===== config.mk =====
export PLATFORM = asap7
export DESIGN_NAME = arith_arbiter
export DESIGN_NICKNAME = d
export VERILOG_FILES = /design/src/rtl/arith_pkg.sv /design/src/rtl/arith_arbiter_rr_arb2.sv /design/src/rtl/arith_arbiter.sv
export SDC_FILE = /design/constraint.sdc
export NUM_CORES = 1
export LEC_CHECK = 0
export ABC_AREA = 1
export CORE_UTILIZATION = 45
export CORNER = WC
export DETAILED_ROUTE_END_ITERATION = 10
export DONT_BUFFER_PORTS = 1
export GPL_TIMING_DRIVEN = 0
export SLEW_MARGIN = 15
export SYNTH_ARGS = -nofsm -noshare
export SYNTH_HDL_FRONTEND = slang
export SYNTH_SLANG_ARGS = --single-unit

===== constraint.sdc =====
# times in ps, capacitances in fF
create_clock -name clk -period 620 [get_ports clk]
set_input_delay 31 -clock clk [delete_from_list [all_inputs] [get_ports clk]]
set_output_delay 31 -clock clk [all_outputs]
set_load 3 [all_outputs]

===== src/rtl/arith_pkg.sv =====
// Shared types and widths for the arith_unit sequencer/arbiter.
package arith_pkg;
   localparam int OPW  = 3;
   localparam int DW   = 16;
   localparam int RW   = 32;
   localparam int NREQ = 2;

   typedef enum logic [1:0] {
      IDLE = 2'd0,
      EXEC = 2'd1,
      RESP = 2'd2
   } state_t;
endpackage


===== src/rtl/arith_arbiter_rr_arb2.sv =====
// Combinational 2-way round-robin grant; the side not granted last wins a tie.
module rr_arb2
   import arith_pkg::*;
(
   input  logic [NREQ-1:0] req_valid,
   input  logic            last_grant,
   output logic [NREQ-1:0] grant,
   output logic            gidx
);
   always_comb begin
      gidx = 1'b0;
      if (&req_valid) gidx = ~last_grant;
      else if (req_valid[1]) gidx = 1'b1;
      grant = '0;
      if (|req_valid) grant = gidx ? 2'b10 : 2'b01;
   end
endmodule


===== src/rtl/arith_arbiter.sv =====
// Shares one combinational arith_unit between two valid/ready requesters,
// holding operands for EXEC_CYCLES before capturing and returning the result.
module arith_arbiter
   import arith_pkg::*;
#(
   parameter int EXEC_CYCLES = 1,
   parameter int CNT_W       = 16
) (
   input  logic                     clk,
   input  logic                     rst_n,
   input  logic [NREQ-1:0]          req_valid,
   output logic [NREQ-1:0]          req_ready,
   input  logic [NREQ-1:0][DW-1:0]  req_a,
   input  logic [NREQ-1:0][DW-1:0]  req_b,
   input  logic [NREQ-1:0][OPW-1:0] req_op,
   output logic [NREQ-1:0]          resp_valid,
   input  logic [NREQ-1:0]          resp_ready,
   output logic [RW-1:0]            resp_data,
   output logic [DW-1:0]            au_in_a,
   output logic [DW-1:0]            au_in_b,
   output logic [OPW-1:0]           au_opcode,
   input  logic [RW-1:0]            au_out_arith,
   output logic                     busy,
   output logic [CNT_W-1:0]         ops_done
);
   state_t          state, state_nxt;
   logic            owner, last_grant, gidx;
   logic [NREQ-1:0] grant;
   logic [3:0]      exec_cnt;
   logic            hs_req, hs_resp;

   rr_arb2 u_arb (
      .req_valid  (req_valid),
      .last_grant (last_grant),
      .grant      (grant),
      .gidx       (gidx)
   );

   assign req_ready = (state == IDLE) ? grant : '0;
   assign hs_req    = |(req_valid & req_ready);
   assign hs_resp   = |(resp_valid & resp_ready);
   assign busy      = (state != IDLE);

   always_ff @(posedge clk or negedge rst_n) begin
      if (!rst_n) state <= IDLE;
      else        state <= state_nxt;
   end

   always_comb begin
      state_nxt = state;
      case (state)
         IDLE:    if (hs_req) state_nxt = EXEC;
         EXEC:    if (exec_cnt == '0) state_nxt = RESP;
         RESP:    if (hs_resp) state_nxt = IDLE;
         default: state_nxt = IDLE;
      endcase
   end

   // au_* only load on a request handshake so the shared unit sees no toggling while idle.
   always_ff @(posedge clk or negedge rst_n) begin
      if (!rst_n) begin
         au_in_a    <= '0;
         au_in_b    <= '0;
         au_opcode  <= '0;
         owner      <= 1'b0;
         last_grant <= 1'b1;
         exec_cnt   <= '0;
         resp_data  <= '0;
         resp_valid <= '0;
         ops_done   <= '0;
      end else begin
         case (state)
            IDLE: if (hs_req) begin
               au_in_a    <= req_a[gidx];
               au_in_b    <= req_b[gidx];
               au_opcode  <= req_op[gidx];
               owner      <= gidx;
               last_grant <= gidx;
               exec_cnt   <= 4'(EXEC_CYCLES - 1);
            end
            EXEC: if (exec_cnt == '0) begin
               resp_data  <= au_out_arith;
               resp_valid <= owner ? 2'b10 : 2'b01;
            end else begin
               exec_cnt <= exec_cnt - 4'd1;
            end
            RESP: if (hs_resp) begin
               resp_valid <= '0;
               if (ops_done != {CNT_W{1'b1}}) ops_done <= ops_done + 1'b1;
            end
            default: ;
         endcase
      end
   end
endmodule


==> qor.txt, run 1 <==
outcome: finished, final reports clean
leak pwr: 956 nW
die width: 14.6 µm
period utilization: 81.3%
multi-input logic area: 28.5 µm²
Placer Congestion: 0.586
DP HPWL: 1110 µm
die area: 212 µm²
CP Capture Type: register
hold crit path type: in -> reg
CTS Sinks: 93
clk root buf: BUFx4
Worst-Skew Late Latency: 95 ps
hold path start: req_b[31]
r2r endpoint: au_in_b[7]
relative slew slack: 52.1%
WHS Path Cells: 4
Longest Clk Path Bufs: 2
syn_area_per_cell: 0.140 µm²
final net count: 987
power per cell area: 8440 nW/µm²
Core ar.: 156 µm²
row count: 46
share of layout cells above drive strength 1: 39.1%
Slew @ Worst Pin: 153 ps
Yosys top cell by area: DFFASRHQNx1
DR vias/cell: 6.00
worst-case reg-to-reg path depth: 10
port bufs: 0
crit path max fanout: 10
synth unique cells: 27
Mapped Cells: 508
Die H: 14.6 µm
CTS tree: built
RSZ-0062 raised after global routing: false
setup tns final: 0 ps
final setup vio count: 0
Final Hold Vio Count: 0
R2R Setup Slk: 116 ps
Ys Warns: 1
Setup Crit Path Kind: reg -> reg
Num CTS Buffers: 9
Yosys reg bits: 93
critical path cell sequence: NAND2x2 -> AOI21x1 -> BUFx6f -> INVx1 -> BUFx3 -> AOI22x1 -> BUFx2 -> OAI21x1 -> BUFx2 -> BUFx2
Detail Route Antenna Nets: 0
wire per inst: 1.81 µm
Arrival @ worst endpoint: 571 ps
Tmin final: 504 ps
worst clock skew: 6.19 ps
Starting Density: 45.7%
Synth top area share: 49.6%
DR iter-0 viols: 102
first-pass GRT wire length: 2470 µm
via count: 5,852
Reg-to-Reg Start: state[0]
Ports: 196
Area Overhead vs Synth: 40.0%
Synth area leaders: DFFASRHQNx1 50%, AO21x1 11%, NOR2x1 9.6%
fmax: 1.98 GHz
Hold Path End: au_in_b[15]
ant diodes: 0
largest net degree at the start of global routing: 93
vias in the first global route: 5,095
# H-tree levels: 3
Storage cell area: 35.3 µm²
CP required: 687 ps
Max-cap violations: 0
DRT Pass-1 Iters: 3
sequential cell area fraction in the yosys report: 49.6%
final total power: 0.839 mW
critical path launch point type: register
Critical Path Most Common Cell: BUFx2
Total Routing Usage GR: 9.05%
slowest cell on the critical path: DFFASRHQNx1
Crit path largest cell delay: 134 ps
Mapped Area: 71.0 µm²
max-slew violations: 0
Filler cells: 768
routed wire length: 1770 µm
Worst IR Drop VDD: 0.00230 V
Residual DRC: 0
GRT overflow: 0
clock transition at the registers of the reported paths: 42 ps
==> worst max path at each step <==
stage                           start           end  slack (ps)  depth (start not counted)
after global routing         state[0]    au_in_b[9]         102                         10
after global placement    ops_done[3]   ops_done[2]         203                          6
final                        state[0]    au_in_b[7]         116                         10
after detailed placement  ops_done[9]   ops_done[2]         199                          6
after CTS                    state[0]  req_ready[0]         136                          6
after floorplan              state[1]   ops_done[2]         232                          7
==> layout make-up <==
class / instances / area share [%]
clock buffer: 12 / 1.38
clock inverter: 3 / 0.235
sequential: 93 / 35.4
tap: 92 / 2.70
tie: 93 / 4.09
multi-input combinational: 283 / 28.7
buffer: 23 / 2.38
inverter: 108 / 4.88
timing repair buffer: 268 / 20.2
==> Yosys cell counts (all sizes together) <==
library cell / number
NOR2: 82
OR3: 1
OA21: 2
AOI21: 6
INV: 108
NAND3: 1
XOR2: 12
AND2: 5
BUF: 23
AO21: 89
AND3: 5
AOI22: 10
TIEHI: 1
OAI21: 24
AO31: 1
DFFASRHQN: 93
NAND2: 40
XNOR2: 1
NOR3: 4
==> worst max-delay path, delay by kind of cell, from the launching register on <==
kind,cells,cell delay (ps)
buffers and inverters,6,219
flip-flops,1,134
AO/OA/AOI/OAI,3,65
AND/OR/NAND/NOR,1,55
==> logic make-up (layout without fill, tap and decap cells) <==
kind of cell / after synthesis / count (layout) / share of synthesized area [%]
DFF: 93 / 93 / 49.6
AOI/OAI and AO/OA: 132 / 132 / 18.6
buffers and inverters: 131 / 414 / 10.2
xor gates and xnor gates: 13 / 13 / 2.94
other: 1 / 93 / 0.0616
and+or+nand+nor: 138 / 138 / 18.7
==> flip-flops by register name (all words and copies together), names as in the netlist <==
signal      cells
au_in_a        16
au_in_b        16
au_opcode       3
exec_cnt        4
last_grant      1
ops_done       16
owner           1
resp_data      32
resp_valid      2
state           2
==> metrics by stage <==
stage          instance area, µm²  instances  hold slack (ps)  utilization (%)  worst slack, ps
6_report                     99.5        975             10.5             63.9              116
5_1_grt                      99.5        975             3.67             63.9              102
3_3_place_gp                 77.7        692             5.56             50.0              203
2_1_floorplan                75.1        600            -11.8                -              232
3_5_place_dp                 77.7        692             2.36             50.0              199
4_1_cts                      89.9        849            -66.5             57.8              136
==> where the power goes <==
part / internal (mW) / switching [mW]
registers: 0.221 / 0.0475
logic: 0.238 / 0.253
clock network: 0.0329 / 0.0457
==> routing by layer <==
metal	routed length [µm]	global-route usage (%)	up-vias
M1	-	-	2197
M2	604	19.7	3075
M3	834	16.6	474
M4	232	4.51	106
M5	98	3.97	0
M6	0	0	0
M7	0	0	-
==> timing repair <==
item                                   in CTS  in global routing
hold buffers                              142                125
setup buffers                               0                  0
endpoints found under the hold margin     161                 68
==> layout by cell type (no fill, tap or decap), drive strengths merged, types with 2 or more instances in the layout <==
master	count
NAND2	40
NOR2	82
XOR2	12
OA21	2
AOI21	6
DFFASRHQN	93
INV	111
BUF	303
AOI22	10
AO21	89
AND3	5
OAI21	24
TIEHI	93
AND2	5
NOR3	4
Note: power is estimated with default switching activity, not from simulation.
==> inputs of run 2 (changes only) <==
==> constraint.sdc (replaced) <==
# times in ps, capacitances in fF
create_clock -name clk -period 440 [get_ports clk]
set_input_delay 22 -clock clk [delete_from_list [all_inputs] [get_ports clk]]
set_output_delay 22 -clock clk [all_outputs]
set_load 3 [all_outputs]
==> run 2 against run 1 <==
  * The flow now finishes with violations (negative hold slack)
  * Clock-buffer cell count is the same
  * Hold slack lost 38 ps
  * Setup slack lost 110 ps
  * Design area grew 4.0%
  * Clock skew grew 0.29 ps
==> qor.txt, run 2 (synthesis gave the netlist of run 1 again) <==
Slew @ Worst Pin: 239 ps (was 153 ps)
CP required: 508 ps (was 687 ps)
clock transition at the registers of the reported paths: 41 ps (was 42 ps)
Core ar.: 156 µm² (unchanged)
Filler cells: 716 (was 768)
Worst IR Drop VDD: 0.00327 V (was 0.00230 V)
critical path launch point type: register (unchanged)
port bufs: 0 (unchanged)
Residual DRC: 0 (unchanged)
Starting Density: 45.7% (unchanged)
CTS tree: built (unchanged)
Area Overhead vs Synth: 45.6% (was 40.0%)
die area: 212 µm² (unchanged)
setup tns final: 0 ps (unchanged)
Placer Congestion: 0.586 (unchanged)
DR vias/cell: 5.94 (was 6.00)
period utilization: 97.5% (was 81.3%)
slowest cell on the critical path: DFFASRHQNx1 (unchanged)
RSZ-0062 raised after global routing: false (unchanged)
via count: 6,134 (was 5,852)
Worst Setup EP: au_in_b[2] (was au_in_b[7])
Routed M4 length: 263 µm (was 232 µm)
DR iter-0 viols: 98 (was 102)
routed wire length: 1870 µm (was 1770 µm)
CP Capture Type: register (unchanged)
WP buf/inv: 4 (was 6)
DP HPWL: 1110 µm (unchanged)
Ports: 196 (unchanged)
Tmin final: 429 ps (was 504 ps)
Levels on crit path: 9 (was 10)
M2 wire length: 601 µm (was 604 µm)
Critical Path Start: state[0] (unchanged)
CP delay by family, top: buffers and inverters (unchanged)
Reg-to-Reg Start: state[0] (unchanged)
Total Routing Usage GR: 9.05% (about the same)
Max-cap violations: 0 (unchanged)
Crit path largest cell delay: 114 ps (was 134 ps)
final setup vio count: 0 (unchanged)
power per cell area: 11,100 nW/µm² (was 8440 nW/µm²)
Area after DPL: 77.7 µm² (unchanged)
wire per inst: 1.81 µm (about the same)
DRT Pass-1 Iters: 3 (unchanged)
Layout Utilization: 66.5% (was 63.9%)
most frequent cells in the layout: 327 x BUFx2, 103 x INVx1, 93 x DFFASRHQNx1, 93 x TIEHIx1, 89 x AO21x1 (was 272 x BUFx2, 103 x INVx1, 93 x DFFASRHQNx1, 93 x TIEHIx1, 89 x AO21x1)
largest net degree at the start of global routing: 93 (unchanged)
# H-tree levels: 3 (unchanged)
die width: 14.6 µm (unchanged)
worst clock skew: 6.48 ps (was 6.19 ps)
max FFs per register: 32 (unchanged)
Arrival @ worst endpoint: 498 ps (was 571 ps)
r2r endpoint: au_in_b[2] (was au_in_b[7])
row count: 46 (unchanged)
ant diodes: 0 (unchanged)
first-pass GRT wire length: 2480 µm (was 2470 µm)
max-slew violations: 0 (unchanged)
GRT overflow: 0 (unchanged)
Worst-Skew Late Latency: 96 ps (was 95 ps)
crit path max fanout: 10 (unchanged)
Biggest register: resp_data (unchanged)
R2R Setup Slk: 11 ps (was 116 ps)
Die H: 14.6 µm (unchanged)
WHS: -27.5 ps (was 10.5 ps)
relative slew slack: 25.3% (was 52.1%)
fmax: 2.33 GHz (was 1.98 GHz)
Num CTS Buffers: 9 (unchanged)
leak pwr: 1010 nW (was 956 nW)
outcome: finished with violations (was finished, final reports clean)
commonest non-fill, non-tap cell in the layout: BUFx2 (unchanged)
Final Hold Vio Count: 7 (was 0)
hold crit path type: in -> reg (unchanged)
CTS Sinks: 93 (unchanged)
Longest Clk Path Bufs: 2 (unchanged)
Detail Route Antenna Nets: 0 (unchanged)
critical path cell sequence: NAND2x2 -> AOI21x1 -> BUFx6f -> BUFx2 -> BUFx6f -> NOR2x1 -> AO21x1 -> AO21x1 -> BUFx2 (was NAND2x2 -> AOI21x1 -> BUFx6f -> INVx1 -> BUFx3 -> AOI22x1 -> BUFx2 -> OAI21x1 -> BUFx2 -> BUFx2)
Routed M3 length: 902 µm (was 834 µm)
final net count: 1,044 (was 987)
final total power: 1.14 mW (was 0.839 mW)
clk root buf: BUFx4 (unchanged)
vias in the first global route: 5,098 (was 5,095)
share of layout cells above drive strength 1: 42.8% (was 39.1%)
worst-case reg-to-reg path depth: 9 (was 10)
failing checks: negative hold slack
final instance area: 103 µm² (was 99.5 µm²)
Setup Crit Path Kind: reg -> reg (unchanged)
[run 2: cell count changes in the layout (fill, tap and decap cells not counted), sizes merged]
cell  delta
BUF     +57
[run 2: worst register-to-register path: cells and delay by family (launching register included)]
family / cells / stage delay, ps
compound gates: 3 / 83
buf+inv: 4 / 137
flops: 1 / 114
simple gates: 2 / 69
[run 2: per-stage QoR]
step / worst slack (ps) / std cells / hold WS (ps)
2_1_floorplan: 52.5 / 600 / -20.8
6_report: 10.8 / 1032 / -27.5
4_1_cts: 2.53 / 853 / -80.4
3_3_place_gp: 22.8 / 692 / -3.44
5_1_grt: 0.475 / 1032 / -31.9
3_5_place_dp: 18.6 / 692 / -6.64
[run 2: worst min-delay path by stage]
stage,startpoint,endpoint,slack (ps),depth (start not counted)
floorplan,rst_n,last_grant,-21,0
global placement,rst_n,resp_data[15],-3,0
detailed placement,rst_n,last_grant,-7,0
CTS,req_a[20],au_in_a[4],-80,2
global route,req_a[20],au_in_a[4],-32,4
finish,req_a[31],au_in_a[15],-28,4
[run 2: layout make-up]
cell class / instances / area [µm²] / share of cell area (%)
tap: 92 / 2.68 / 2.59
timing repair buffer: 325 / 24.0 / 23.2
sequential: 93 / 35.3 / 34.1
buffer: 23 / 2.48 / 2.40
inverter: 108 / 4.86 / 4.69
tie: 93 / 4.07 / 3.93
multi-input combinational: 283 / 28.5 / 27.6
clock buffer: 12 / 1.37 / 1.32
clock inverter: 3 / 0.233 / 0.225
[run 2: power by group]
group	total (mW)	switching [mW]	internal [mW]
Clock	0.111	0.0643	0.0464
Combinational	0.656	0.351	0.304
Sequential	0.378	0.0661	0.311
Total	1.14	0.481	0.662
[run 2: timing repair]
| action | 4_1_cts | 5_1_grt |
|---|---|---|
| pin swaps | 1 | 1 |
| hold buffers | 144 | 173 |
| hold endpoints to repair | 162 | 69 |
| setup buffers | 2 | 6 |
| setup endpoints to repair | 2 | 11 |
[run 2: per-layer routing]
layer | track usage, % | vias to the layer above | part of all wire, %
M6 | 0 | 0 | 0
M7 | 0 | - | 0
M2 | 19.6 | 3166 | 32
M4 | 4.51 | 113 | 14
M5 | 3.86 | 0 | 5.3
M1 | - | 2311 | -
M3 | 16.8 | 544 | 48
==> inputs of run 3 (changes only) <==
--- a/config.mk
+++ b/config.mk
@@ -6,6 +6,7 @@
 export NUM_CORES = 1
 export LEC_CHECK = 0
 export ABC_AREA = 1
+export CORE_ASPECT_RATIO = 1.4
 export CORE_UTILIZATION = 45
 export CORNER = WC
 export DETAILED_ROUTE_END_ITERATION = 10
==> run 3 against run 2 <==
  * The flow still finishes with violations (negative hold slack)
  * Via count increased by 2.4%
  * Maximum frequency decreased by 0.91%
  * Non-clock buffer count increased by 17
==> qor.txt, run 3 (synthesis gave the netlist of run 1 again) <==
switch share: 42.6% (was 42.1%)
M2 wire length: 585 µm (was 601 µm)
Final Hold Vio Count: 8 (was 7)
Num CTS Buffers: 9 (unchanged)
WHS Path Cells: 3 (was 4)
Max-cap violations: 0 (unchanged)
Hold Path End: au_in_a[9] (was au_in_a[15])
DRT Pass-1 Iters: 4 (was 3)
Arrival @ worst endpoint: 502 ps (was 498 ps)
largest net degree at the start of global routing: 93 (unchanged)
hold path start: req_a[25] (was req_a[31])
failing checks: negative hold slack (unchanged)
final setup vio count: 0 (unchanged)
max-slew violations: 0 (unchanged)
critical path launch point type: register (unchanged)
worst-case reg-to-reg path depth: 9 (unchanged)
Area Overhead vs Synth: 49.2% (was 45.6%)
Placer Congestion: 0.552 (was 0.586)
Critical Path Start: state[1] (was state[0])
share of layout cells above drive strength 1: 43.8% (was 42.8%)
CTS tree: built (unchanged)
Clk pwr share: 10.2% (was 9.7%)
first-pass GRT wire length: 2470 µm (was 2480 µm)
Worst IR Drop VDD: 0.00581 V (was 0.00327 V)
vias in the first global route: 5,214 (was 5,098)
Tmin final: 433 ps (was 429 ps)
CTS Sinks: 93 (unchanged)
Core ar.: 154 µm² (was 156 µm²)
setup tns final: 0 ps (unchanged)
relative slew slack: 31.1% (was 25.3%)
CP Capture Type: register (unchanged)
WHS: -25.3 ps (was -27.5 ps)
die width: 12.6 µm (was 14.6 µm)
clock transition at the registers of the reported paths: 46 ps (was 41 ps)
Area after DPL: 78.2 µm² (was 77.7 µm²)
post-route setup slack: 6.85 ps (was 10.8 ps)
final cell count without fillers: 1,066 (was 1,032)
Worst-Skew Late Latency: 96 ps (about the same)
power per cell area: 10,900 nW/µm² (was 11,100 nW/µm²)
Storage cell area: 35.3 µm² (unchanged)
DP HPWL: 1100 µm (was 1110 µm)
Slew @ Worst Pin: 220 ps (was 239 ps)
outcome: finished with violations (unchanged)
crit path max fanout: 10 (unchanged)
logic gate share of total power: 57.0% (was 57.3%)
Starting Density: 46.0% (was 45.7%)
dpl ws: 16.8 ps (was 18.6 ps)
Residual DRC: 0 (unchanged)
clk root buf: BUFx4 (unchanged)
DR iter-0 viols: 120 (was 98)
# placed instances: 708 (was 692)
commonest non-fill, non-tap cell in the layout: BUFx2 (unchanged)
RSZ-0062 raised after global routing: true (was false)
NetSw: 0.491 mW (was 0.481 mW)
Ports: 196 (unchanged)
Setup Crit Path Kind: reg -> reg (unchanged)
Routed M3 length: 955 µm (was 902 µm)
multi-input logic area: 28.5 µm² (unchanged)
CP required: 509 ps (was 508 ps)
hold crit path type: in -> reg (unchanged)
ant diodes: 0 (unchanged)
GRT overflow: 0 (unchanged)
Routed M4 length: 264 µm (was 263 µm)
port bufs: 0 (unchanged)
worst clock skew: 7.43 ps (was 6.48 ps)
Detail Route Antenna Nets: 0 (unchanged)
R2R Setup Slk: 7 ps (was 11 ps)
Biggest register: resp_data (unchanged)
r2r endpoint: au_in_b[5] (was au_in_b[2])
Total Routing Usage GR: 8.81% (was 9.05%)
final net count: 1,061 (was 1,044)
Longest Clk Path Bufs: 2 (unchanged)
routed wire length: 1890 µm (was 1870 µm)
sequential power share: 32.8% (was 33.0%)
# H-tree levels: 3 (unchanged)
Die H: 16.9 µm (was 14.6 µm)
Filler cells: 658 (was 716)
most frequent cells in the layout: 343 x BUFx2, 103 x INVx1, 93 x DFFASRHQNx1, 93 x TIEHIx1, 89 x AO21x1 (was 327 x BUFx2, 103 x INVx1, 93 x DFFASRHQNx1, 93 x TIEHIx1, 89 x AO21x1)
fmax: 2.31 GHz (was 2.33 GHz)
final total power: 1.15 mW (was 1.14 mW)
wire per inst: 1.77 µm (was 1.81 µm)
via count: 6,279 (was 6,134)
leak pwr: 1040 nW (was 1010 nW)
Reg-to-Reg Start: state[1] (was state[0])
row count: 54 (was 46)
internal power: 0.661 mW (was 0.662 mW)
final instance area: 106 µm² (was 103 µm²)
max FFs per register: 32 (unchanged)
DR vias/cell: 5.89 (was 5.94)
die area: 213 µm² (was 212 µm²)
period utilization: 98.4% (was 97.5%)
-- run 3: power groups by stage --
stage          logic [mW]  clock network [mW]  registers (mW)
6_report            0.657               0.118           0.378
5_1_grt             0.685               0.125           0.383
4_1_cts             0.592               0.120           0.376
3_5_place_dp        0.496                   0           0.382
3_3_place_gp        0.490                   0           0.381
2_1_floorplan       0.452                   0           0.375
-- run 3: how the worst max path moves through the flow --
| stage | to | slack, ps | cells after the start |
|---|---|---|---|
| after global routing | au_in_b[5] | -5 | 9 |
| final | au_in_b[5] | 7 | 9 |
| after CTS | req_ready[0] | 2 | 6 |
| after detailed placement | ops_done[2] | 17 | 6 |
| after global placement | ops_done[2] | 18 | 6 |
| after floorplan | ops_done[2] | 52 | 7 |
-- run 3: per-stage QoR --
step / hold WS [ps] / util, %
after floorplan: -20.8 / -
after global routing: -31.5 / 68.7
after CTS: -82.3 / 59.3
after detailed placement: -3.99 / 50.7
after global placement: -4.90 / 50.7
final: -25.3 / 68.7
-- run 3: critical path, stage by stage, from the launching register on --
cell	delay [ps]
DFFASRHQNx1	123
NAND2x2	53
AOI21x1	26
BUFx6f	35
BUFx6f	30
BUFx12f	30
NOR2x1	19
AO21x1	31
AO21x1	28
BUFx2	29
-- run 3: what timing repair did --
action,CTS,global route
endpoints found under the setup margin,2,35
pin swaps,1,2
hold buffers,147,178
hold endpoints to repair,162,69
gates cloned,0,1
setup buffers,2,14
-- run 3: layout make-up --
type	instances	area share [%]
sequential	93	33.3
multi-input combinational	283	26.9
tie	93	3.84
clock buffer	10	1.06
buffer	23	2.53
timing repair buffer	342	23.9
inverter	108	4.58
tap	108	2.97
clock inverter	6	1.00
-- run 3: metal layers --
| metal | up-vias | global-route usage, % | share of wire [%] |
|---|---|---|---|
| M7 | - | 0 | 0 |
| M6 | 0 | 0 | 0 |
| M5 | 0 | 3.06 | 4.4 |
| M4 | 100 | 4.47 | 14 |
| M3 | 601 | 18.0 | 51 |
| M2 | 3232 | 17.8 | 31 |
| M1 | 2346 | - | - |
